[src/rtl/clock_controller.sv]
`default_nettype none
// ============================================================================
//  Module      : clock_controller
//  Description : Run / halt / single-step sequencer for the gated system
//                clock. Produces the registered enable for the clock
//                generator so the core can run freely, stop on command or on
//                a breakpoint rising edge, or advance by exactly N cycles.
//                Clocked from the free-running (ungated) clock.
//  Revision    : 1.0 - initial release
// ============================================================================
module clock_controller #(
  parameter int COUNT_WIDTH = 16,
  parameter int CYCLE_WIDTH = 32
) (
  input  logic                   i_clock,
  input  logic                   i_reset,
  input  logic                   i_run,
  input  logic                   i_halt,
  input  logic                   i_step,
  input  logic [COUNT_WIDTH-1:0] i_step_count,
  input  logic                   i_breakpoint,
  output logic                   o_enable,
  output logic                   o_halted,
  output logic [1:0]             o_state,
  output logic                   o_done,
  output logic [CYCLE_WIDTH-1:0] o_cycles
);

  // Encoding is visible on o_state, so the values are fixed.
  typedef enum logic [1:0] {
    ST_HALTED   = 2'd0,
    ST_RUNNING  = 2'd1,
    ST_STEPPING = 2'd2,
    ST_ILLEGAL  = 2'd3
  } state_t;

  localparam logic [COUNT_WIDTH-1:0] COUNT_ONE = {{(COUNT_WIDTH-1){1'b0}}, 1'b1};
  localparam logic [CYCLE_WIDTH-1:0] CYCLE_ONE = {{(CYCLE_WIDTH-1){1'b0}}, 1'b1};

  state_t                 state;
  state_t                 state_nxt;
  logic [COUNT_WIDTH-1:0] remaining;
  logic [COUNT_WIDTH-1:0] remaining_nxt;
  logic                   done_nxt;
  logic                   enable_nxt;
  logic                   bp_q;
  logic                   bp_rise;

  // Only a fresh breakpoint assertion halts; a held level does not, so the
  // core can be stepped or run off a breakpoint that is still asserted.
  assign bp_rise = i_breakpoint & ~bp_q;

  // Next-state, remaining-step and completion decode, priority
  // halt > breakpoint edge > run > step.
  always_comb begin
    state_nxt     = state;
    remaining_nxt = remaining;
    done_nxt      = 1'b0;

    case (state)
      ST_HALTED: begin
        remaining_nxt = '0;
        if (!(i_halt || bp_rise)) begin
          if (i_run) begin
            state_nxt = ST_RUNNING;
          end else if (i_step) begin
            if (i_step_count != '0) begin
              state_nxt     = ST_STEPPING;
              remaining_nxt = i_step_count;
            end else begin
              // A zero-length step completes at once without enabling.
              done_nxt = 1'b1;
            end
          end
        end
      end

      ST_RUNNING: begin
        remaining_nxt = '0;
        if (i_halt || bp_rise) begin
          state_nxt = ST_HALTED;
        end
      end

      ST_STEPPING: begin
        // Breakpoint edges are deliberately ignored while stepping.
        if (i_halt) begin
          state_nxt     = ST_HALTED;
          remaining_nxt = '0;
        end else if (i_run) begin
          state_nxt     = ST_RUNNING;
          remaining_nxt = '0;
        end else if (remaining <= COUNT_ONE) begin
          // Last enabled cycle of the sequence; the <= also keeps the
          // counter from ever wrapping below zero.
          state_nxt     = ST_HALTED;
          remaining_nxt = '0;
          done_nxt      = 1'b1;
        end else begin
          remaining_nxt = remaining - COUNT_ONE;
        end
      end

      default: begin
        // Unreachable encoding: recover to a safe stopped state.
        state_nxt     = ST_HALTED;
        remaining_nxt = '0;
      end
    endcase

    enable_nxt = (state_nxt == ST_RUNNING) || (state_nxt == ST_STEPPING);
  end

  // State register plus all registered outputs.
  always_ff @(posedge i_clock) begin
    if (i_reset) begin
      state     <= ST_HALTED;
      remaining <= '0;
      bp_q      <= 1'b0;
      o_enable  <= 1'b0;
      o_halted  <= 1'b1;
      o_done    <= 1'b0;
      o_cycles  <= '0;
    end else begin
      state     <= state_nxt;
      remaining <= remaining_nxt;
      bp_q      <= i_breakpoint;
      o_enable  <= enable_nxt;
      o_halted  <= (state_nxt == ST_HALTED);
      o_done    <= done_nxt;
      // Counts cycles in which the gated clock was enabled; wraps silently.
      if (o_enable) begin
        o_cycles <= o_cycles + CYCLE_ONE;
      end
    end
  end

  assign o_state = state;

endmodule
`default_nettype wire

[config.mk]
export PLATFORM = ihp-sg13g2
export DESIGN_NAME = clock_controller
export DESIGN_NICKNAME = d
export VERILOG_FILES = /design/src/rtl/clock_controller.sv
export SDC_FILE = /design/constraint.sdc
export NUM_CORES = 1
export LEC_CHECK = 0
export BUFFER_PORTS_ARGS = -buffer_cell sg13g2_buf_2
export CAP_MARGIN = 20
export CORE_ASPECT_RATIO = 2
export CORE_MARGIN = 24
export CORE_UTILIZATION = 51
export DETAILED_ROUTE_END_ITERATION = 16
export PLACE_DENSITY = 0.75
export SLEW_MARGIN = 40
export SYNTH_ARGS = -nofsm -noshare
export SYNTH_HDL_FRONTEND = slang
export SYNTH_SLANG_ARGS = --single-unit
[constraint.sdc]
create_clock -name i_clock -period 1.39 [get_ports i_clock]
set_clock_uncertainty 0.2 [all_clocks]
set_input_delay 0.139 -clock i_clock [delete_from_list [all_inputs] [get_ports i_clock]]
set_output_delay 0.139 -clock i_clock [all_outputs]
set_load 0.1 [all_outputs]
==> results.json, run 1 <==
{
  "status": "finished clean",
  "crit_chain": "dlygate4sd3_1, buf_2, nor4_2, nand4_1, buf_1, buf_1, nand2_2, nand3b_1",
  "core_mm2": 0.0101,
  "hp-class": "primary input to flip-flop",
  "wirelength_um": 11600,
  "period_needed_ns": 1.37,
  "overflow": 0,
  "synth.avg_cell_area_um2": 17.2,
  "synth.distinct_cells": 34,
  "die_w_um": 121,
  "worst_slew_margin_rel_pct": 89.8,
  "ant_nets": 0,
  "cts_buffers": 9,
  "cts_buffer_depth": 2,
  "boundaryPins": 59,
  "clockRootBuffer": "buf_8",
  "antenna_found_initial": 0,
  "avgRoutedWirePerCell_um": 23.7,
  "ys_seq_elements": 54,
  "synthFlopType": "dfrbpq_1",
  "fmax_mhz": 728,
  "placed_area_mm2": 0.00651,
  "drv_slew": 0,
  "mostFrequentLayoutCells": "buf_2, tiehi, buf_1",
  "synthCells": 313,
  "finalCritPeriodShare_pct": 98.8,
  "synth_area_mm2": 0.00539,
  "final_util_pct": 71.5,
  "worstMarginPinSlew_ns": 0.255,
  "first_global_vias": 2656,
  "place_congestion": 0.518,
  "worst_path_most_repeated_cell": "buf_1",
  "ir_drop_uv": 4520,
  "path_buf_inv": 4,
  "critPathMaxStageDelay_ns": 0.36,
  "gr-usage-metal3_pct": 8.74,
  "final_common_cell": "buf_2",
  "crit_arrival_ns": 1.22,
  "h-tree-depth": 3,
  "drive_gt1_share_pct": 27.3,
  "grt-busiest-layer": "Metal2",
  "cap_viol_max_count": 0,
  "initial_core_util_pct": 53.2,
  "finalSetupViolCount": 0,
  "r2r_slack_ns": 0.03,
  "critical_path_class": "primary input to flip-flop",
  "cts.sinks": 54,
  "dp_hpwl_um": 8970,
  "cp_slowest_cell": "dlygate4sd3_1",
  "clk_latency_ns": 0.18,
  "drc_errors": 0,
  "p_leak_nw": 221,
  "dr.pass1.iters": 4,
  "grt.total_usage_pct": 7.05,
  "metal2_usage_pct": 20.9,
  "crit_path_start_kind": "primary input",
  "yosysWarnings": 1,
  "vias": 2731,
  "nets": 507,
  "grt_start_max_net_pins": 9,
  "hold_viol_final": 0,
  "final_area_mm2": 0.00725,
  "crit_required_ns": 1.24,
  "end_kind": "flip-flop",
  "die_y_um": 193,
  "rows": 37,
  "path_max_fanout": 3,
  "via_per_inst": 5.57,
  "rsz0062_at_grt": "yes",
  "drv_fanout": 0,
  "ys_seq_area_share_pct": 49.1,
  "drtIter0Drc": 185,
  "clk_pin_slew_ns": 0.03,
  "path_delay_family": "buffers and inverters",
  "tritoncts": "done",
  "io_buffer_count": 58,
  "nWellTaps": 0,
  "grt_pass1_wl_um": 17900,
  "die_area_mm2": 0.0233,
  "areaGrowthSynthToFinish_pct": 34.5,
  "power_density_mw_per_mm2": 447,
  "n_antenna_cell": 0,
  "metal4_usage_pct": 0
}
## flip-flops by register name (all words and copies together) (netlist names)
| register | flops |
|---|---|
| bp_q | 1 |
| o_cycles | 32 |
| o_done | 1 |
| o_enable | 1 |
| o_halted | 1 |
| o_state | 2 |
| remaining | 16 |
## final timing paths
path / from / to / cells past startpoint
hold reg to reg: o_cycles[9] / o_cycles[9] / 2
setup / recovery: i_step_count[6] / o_enable / 8
setup reg to reg: o_cycles[12] / o_cycles[21] / 7
hold / removal: i_halt / o_done / 4
## timing repair
action,4_1_cts,5_1_grt
endpoints found under the hold margin,19,0
gates resized for setup,4,20
setup buffers,1,3
setup endpoints to repair,5,25
pin swaps,1,7
hold buffers,21,0
## metrics by stage
step	total power, mW	hold slack (ns)	instances	setup slack, ns	setup TNS, ns
floorplan	2.26	0.0164	366	-0.134	-1.53
global placement	2.32	0.100	452	-0.00295	-0.00295
detailed placement	2.32	0.102	452	-0.0219	-0.0429
CTS	3.26	0.0658	490	0.0127	0
global route	3.33	0.0649	490	-0.0265	-0.0608
finish	3.25	0.0654	490	0.0162	0
## report_power, final
| group | switching [mW] | internal, mW |
|---|---|---|
| Clock | 0.379 | 0.522 |
| Combinational | 0.125 | 0.0904 |
| Sequential | 0.00718 | 2.12 |
| Total | 0.511 | 2.73 |
## cells in the mapped netlist, types with 3 or more instances
cell / number / area (um^2)
dfrbpq_1: 54 / 2650
nor2_1: 29 / 210
nand2_1: 28 / 203
o21ai_1: 26 / 236
mux2_1: 14 / 254
nor2b_1: 14 / 127
nor4_1: 13 / 142
a21oi_1: 12 / 109
nand3_1: 12 / 109
xnor2_1: 12 / 174
buf_1: 11 / 79.8
inv_1: 9 / 49.0
nor3_1: 9 / 81.6
nand4_1: 8 / 87.1
nor3_2: 8 / 131
or3_1: 8 / 102
and4_1: 7 / 102
xor2_1: 7 / 102
and2_1: 5 / 45.4
a22oi_1: 4 / 43.4
nand3b_1: 3 / 38.1
or4_1: 3 / 43.5
## metal layers
metal / vias to the layer above / share of wire [%] / wire length [um]
Metal5: - / 0.060 / 7
Metal4: 2 / 3.6 / 415
Metal1: 1442 / - / -
Metal2: 1214 / 62 / 7180
Metal3: 73 / 34 / 3990
## kinds of logic (layout without fill, tap and decap cells)
| family | count (synthesis) | after routing | synth area share (%) |
|---|---|---|---|
| AO/OA/AOI/OAI | 45 | 45 | 7.94 |
| flip-flops | 54 | 54 | 49.1 |
| buffers and inverters | 26 | 150 | 4.81 |
| other | 1 | 54 | 0.135 |
| AND/OR/NAND/NOR | 154 | 154 | 28.2 |
| XOR/XNOR | 19 | 19 | 5.11 |
| multiplexers | 14 | 14 | 4.71 |
## worst reg2reg max path, stage delays in order (launching register included)
cell      delay [ns]
dfrbpq_2        0.18
and4_1          0.18
nand4_1         0.12
buf_2           0.12
buf_4           0.09
buf_4           0.09
nor3_2          0.10
mux2_1          0.17
## area by class of cell
cell class	count	area, um^2
clock buffer	14	249
inverter	9	49.0
fill	499	2880
multi-input combinational	232	2600
timing repair buffer	125	1260
tie	54	392
sequential	54	2700
clock inverter	2	10.9
No activity file was read; power rests on OpenSTA's default activity.
==> run 2, diff against run 1 <==
--- a/config.mk
+++ b/config.mk
@@ -8,7 +8,6 @@
 export BUFFER_PORTS_ARGS = -buffer_cell sg13g2_buf_2
 export CAP_MARGIN = 20
 export CORE_ASPECT_RATIO = 2
-export CORE_MARGIN = 24
 export CORE_UTILIZATION = 51
 export DETAILED_ROUTE_END_ITERATION = 16
 export PLACE_DENSITY = 0.75
==> results.json, run 2 (same netlist as run 1, synthesis figures left out) <==
{
  "status": "complete, but fails checks",
  "violations": "negative setup slack",
  "drv_fanout": 0,
  "power_density_mw_per_mm2": 445,
  "fin_cells": 500,
  "hold_viol_final": 0,
  "setup_slack_ns": -0.00375,
  "antenna_found_initial": 0,
  "hp-class": "primary input to flip-flop",
  "die_area_mm2": 0.0194,
  "p_leak_nw": 237,
  "areaGrowthSynthToFinish_pct": 35.6,
  "cts_buffer_depth": 2,
  "cts.sinks": 54,
  "ant_nets": 0,
  "seqPwrFrac_pct": 65.4,
  "vias": 2837,
  "worst_slew_margin_rel_pct": 89.2,
  "cap_viol_max_count": 0,
  "boundaryPins": 59,
  "largest_register": "o_cycles",
  "core_mm2": 0.0103,
  "worstMarginPinSlew_ns": 0.270,
  "clk_pin_slew_ns": 0.03,
  "grt.total_usage_pct": 8.40,
  "crit_required_ns": 1.25,
  "finalSetupViolCount": 1,
  "io_buffer_count": 58,
  "die_y_um": 180,
  "die_w_um": 108,
  "rows": 38,
  "drv_slew": 0,
  "dr.pass1.iters": 4,
  "mostFrequentLayoutCells": "buf_2, tiehi, buf_1",
  "cts_buffers": 9,
  "path_max_fanout": 8,
  "initial_core_util_pct": 52.1,
  "h-tree-depth": 3,
  "tritoncts": "done",
  "avgRoutedWirePerCell_um": 23.2,
  "period_needed_ns": 1.39,
  "switching_share_pct": 15.9,
  "crit_path_start_kind": "flip-flop",
  "internal_power_mw": 2.74,
  "drc_errors": 0,
  "via_per_inst": 5.67,
  "end_kind": "flip-flop",
  "final_common_cell": "buf_2",
  "place_congestion": 0.512,
  "drive_gt1_share_pct": 26.2,
  "clockPowerShare_pct": 27.9,
  "rsz0062_at_grt": "yes",
  "final_util_pct": 70.7,
  "drtIter0Drc": 270,
  "grt_pass1_wl_um": 17800,
  "nWellTaps": 0,
  "overflow": 0,
  "largest_reg_flops": 32,
  "wirelength_um": 11600,
  "finalCritPeriodShare_pct": 100,
  "n_antenna_cell": 0,
  "clk_latency_ns": 0.18,
  "dp_hpwl_um": 8790,
  "power.switching_mw": 0.518,
  "first_global_vias": 2683,
  "critical_path_class": "flip-flop to flip-flop",
  "combPwrFrac_pct": 6.7,
  "ir_drop_uv": 5720,
  "nets": 517,
  "dp.cells": 451,
  "clockRootBuffer": "buf_8",
  "crit_arrival_ns": 1.26,
  "fmax_mhz": 717,
  "grt_start_max_net_pins": 9
}
run 2: worst paths after layout:
| check | start | to | slack, ns | cells after the start |
|---|---|---|---|---|
| setup / recovery | o_cycles[1] | o_cycles[23] | -0.004 | 6 |
| hold / removal | i_step_count[14] | remaining[14] | 0.04 | 3 |
| hold reg to reg | o_cycles[10] | o_cycles[10] | 0.12 | 2 |
| setup reg to reg | o_cycles[1] | o_cycles[23] | -0.004 | 6 |
run 2: routing by layer:
layer   track usage [%]  up-vias  routed length, um
Metal5                0        -                  0
Metal1                -     1462                  -
Metal2             25.2     1241               7070
Metal3             9.65      134               3630
Metal4            0.140        0                902
run 2: metrics by stage:
step | hold WS [ns] | cell area [um^2] | power, mW | TNS, ns | setup slack [ns]
floorplan | 0.0164 | 5840 | 2.26 | -1.53 | -0.134
CTS | 0.0141 | 7160 | 3.26 | -0.00249 | -0.00249
finish | 0.0407 | 7310 | 3.26 | -0.00375 | -0.00375
detailed placement | 0.0966 | 6500 | 2.32 | -0.0904 | -0.0458
global placement | 0.0972 | 6500 | 2.32 | -0.00253 | -0.00253
global route | 0.0559 | 7310 | 3.35 | -0.263 | -0.0385
run 2: power groups by stage:
stage | Sequential (mW) | Combinational [mW] | Clock [mW]
2_1_floorplan | 2.18 | 0.0854 | 0
3_3_place_gp | 2.15 | 0.165 | 0
3_5_place_dp | 2.15 | 0.169 | 0
4_1_cts | 2.13 | 0.206 | 0.928
5_1_grt | 2.13 | 0.239 | 0.983
6_report | 2.13 | 0.218 | 0.908
run 2: area by class of cell:
class	count	area, um^2
fillers	490	3030
flip-flops and latches	54	2700
tie cells	54	392
inverters	9	49.0
clock inverters	2	10.9
multi-input cells	232	2550
repair buffers	135	1370
clock buffers	14	249
run 2: worst max-delay path, stage by stage, from the launching register on:
cell,delay (ns)
dfrbpq_2,0.19
and4_1,0.19
nand4_1,0.16
buf_4,0.14
buf_8,0.09
nor4_2,0.13
mux2_1,0.18
run 2: timing repair:
| item | in CTS | in global routing |
|---|---|---|
| setup buffers | 4 | 9 |
| endpoints found under the hold margin | 18 | 0 |
| hold buffers | 21 | 0 |
| gates resized for setup | 3 | 15 |
| pin swaps | 3 | 10 |
| setup endpoints to repair | 14 | 41 |
==> run 3, diff against run 2 <==
--- a/config.mk
+++ b/config.mk
@@ -11,6 +11,7 @@
 export CORE_UTILIZATION = 51
 export DETAILED_ROUTE_END_ITERATION = 16
 export PLACE_DENSITY = 0.75
+export SKIP_LAST_GASP = 1
 export SLEW_MARGIN = 40
 export SYNTH_ARGS = -nofsm -noshare
 export SYNTH_HDL_FRONTEND = slang
==> results.json, run 3 (same netlist as run 1, synthesis figures left out) <==
{
  "multi_input_area_mm2": 0.00255,
  "worst_slew_margin_rel_pct": 89.2,
  "end_kind": "flip-flop",
  "r2r_slack_ns": -0.009,
  "die_w_um": 108,
  "nWellTaps": 0,
  "initial_core_util_pct": 52.1,
  "seqCellArea_mm2": 0.00270,
  "tritoncts": "done",
  "dr.pass1.iters": 4,
  "path_max_fanout": 7,
  "place_congestion": 0.512,
  "final_area_mm2": 0.00731,
  "fmax_mhz": 715,
  "antenna_found_initial": 0,
  "wirelength_um": 11600,
  "largest_reg_flops": 32,
  "place_ws_ns": -0.0458,
  "p_leak_nw": 237,
  "critPathCapture": "o_cycles[31]",
  "timing.rr.end": "o_cycles[31]",
  "status": "complete, but fails checks",
  "drc_errors": 0,
  "startpoint": "o_cycles[1]",
  "clk_pin_slew_ns": 0.03,
  "drv_slew": 0,
  "via_per_inst": 5.68,
  "rr_worst_depth": 6,
  "clockRootBuffer": "buf_8",
  "die_area_mm2": 0.0194,
  "critical_path_class": "flip-flop to flip-flop",
  "cts_buffer_depth": 2,
  "finalCritPeriodShare_pct": 101,
  "setup_total_negative_slack_ns": -0.0119,
  "core_mm2": 0.0103,
  "grt_pass1_wl_um": 17800,
  "grt_start_max_net_pins": 9,
  "mostFrequentLayoutCells": "buf_2, tiehi, buf_1",
  "setup_slack_ns": -0.00871,
  "h-tree-depth": 3,
  "vias": 2840,
  "dp_hpwl_um": 8790,
  "rows": 38,
  "power_density_mw_per_mm2": 445,
  "ant_nets": 0,
  "total_power_mw": 3.26,
  "io_buffer_count": 58,
  "crit_required_ns": 1.25,
  "cts_buffers": 9,
  "ir_drop_uv": 5720,
  "n_antenna_cell": 0,
  "overflow": 0,
  "violations": "negative setup slack",
  "crit_path_start_kind": "flip-flop",
  "fillers": 490,
  "cts.sinks": 54,
  "crit_arrival_ns": 1.26,
  "boundaryPins": 59,
  "nets": 517,
  "finalSetupViolCount": 2,
  "clk_latency_ns": 0.18,
  "hold_viol_final": 0,
  "placed_area_mm2": 0.00650,
  "rsz0062_at_grt": "yes",
  "timing.rr.start": "o_cycles[1]",
  "areaGrowthSynthToFinish_pct": 35.6,
  "drv_fanout": 0,
  "die_y_um": 180,
  "drtIter0Drc": 276,
  "first_global_vias": 2683,
  "largest_register": "o_cycles",
  "avgRoutedWirePerCell_um": 23.2,
  "grt.total_usage_pct": 8.40,
  "period_needed_ns": 1.40,
  "final_common_cell": "buf_2",
  "drive_gt1_share_pct": 26.2,
  "hp-class": "primary input to flip-flop",
  "worstMarginPinSlew_ns": 0.270,
  "cap_viol_max_count": 0
}
## run 3: cell counts in the layout (fill, tap and decap cells not counted)
No cell type changed its count.
## run 3: worst max-delay path, stage by stage, from the launching register on
cell	delay, ns
dfrbpq_2	0.19
and4_1	0.19
nand4_1	0.16
buf_4	0.14
buf_4	0.08
nor4_2	0.13
mux2_1	0.19
## run 3: per-stage QoR
step | std cells | hold slack (ns) | util [%]
finish | 500 | 0.0407 | 70.7
global route | 500 | 0.0559 | 70.7
CTS | 492 | 0.0141 | 69.3
detailed placement | 451 | 0.0966 | 62.9
global placement | 451 | 0.0972 | 62.9
floorplan | 366 | 0.0164 | -
## run 3: worst min-delay path by stage
stage / end / depth (start not counted) / start / slack, ns
finish: remaining[14] / 3 / i_step_count[14] / 0.04
global route: remaining[14] / 3 / i_step_count[14] / 0.06
CTS: o_done / 4 / i_reset / 0.01
detailed placement: bp_q / 2 / i_reset / 0.1
global placement: bp_q / 2 / i_reset / 0.1
floorplan: o_state[0] / 1 / i_halt / 0.02
## run 3: power by group
group | switching, mW | internal, mW
sequential | 0.00770 | 2.12
combinational | 0.124 | 0.0939
clock | 0.386 | 0.522
## run 3: final cells by class
class	instances	area share (%)
clock buffer	14	3.40
tie	54	5.36
inverter	9	0.670
timing repair buffer	135	18.7
sequential	54	36.9
multi-input combinational	232	34.8
clock inverter	2	0.149
## run 3: timing repair
item	4_1_cts	5_1_grt
hold buffers	21	0
gates resized for setup	3	15
pin swaps	3	9
endpoints found under the hold margin	18	0
setup buffers	4	9
endpoints found under the setup margin	14	41
## run 3: routing by layer
metal / wire (um) / global-route usage [%] / vias up
Metal5: 0 / 0 / -
Metal4: 903 / 0.140 / 0
Metal3: 3640 / 9.65 / 134
Metal2: 7070 / 25.2 / 1244
Metal1: - / - / 1462
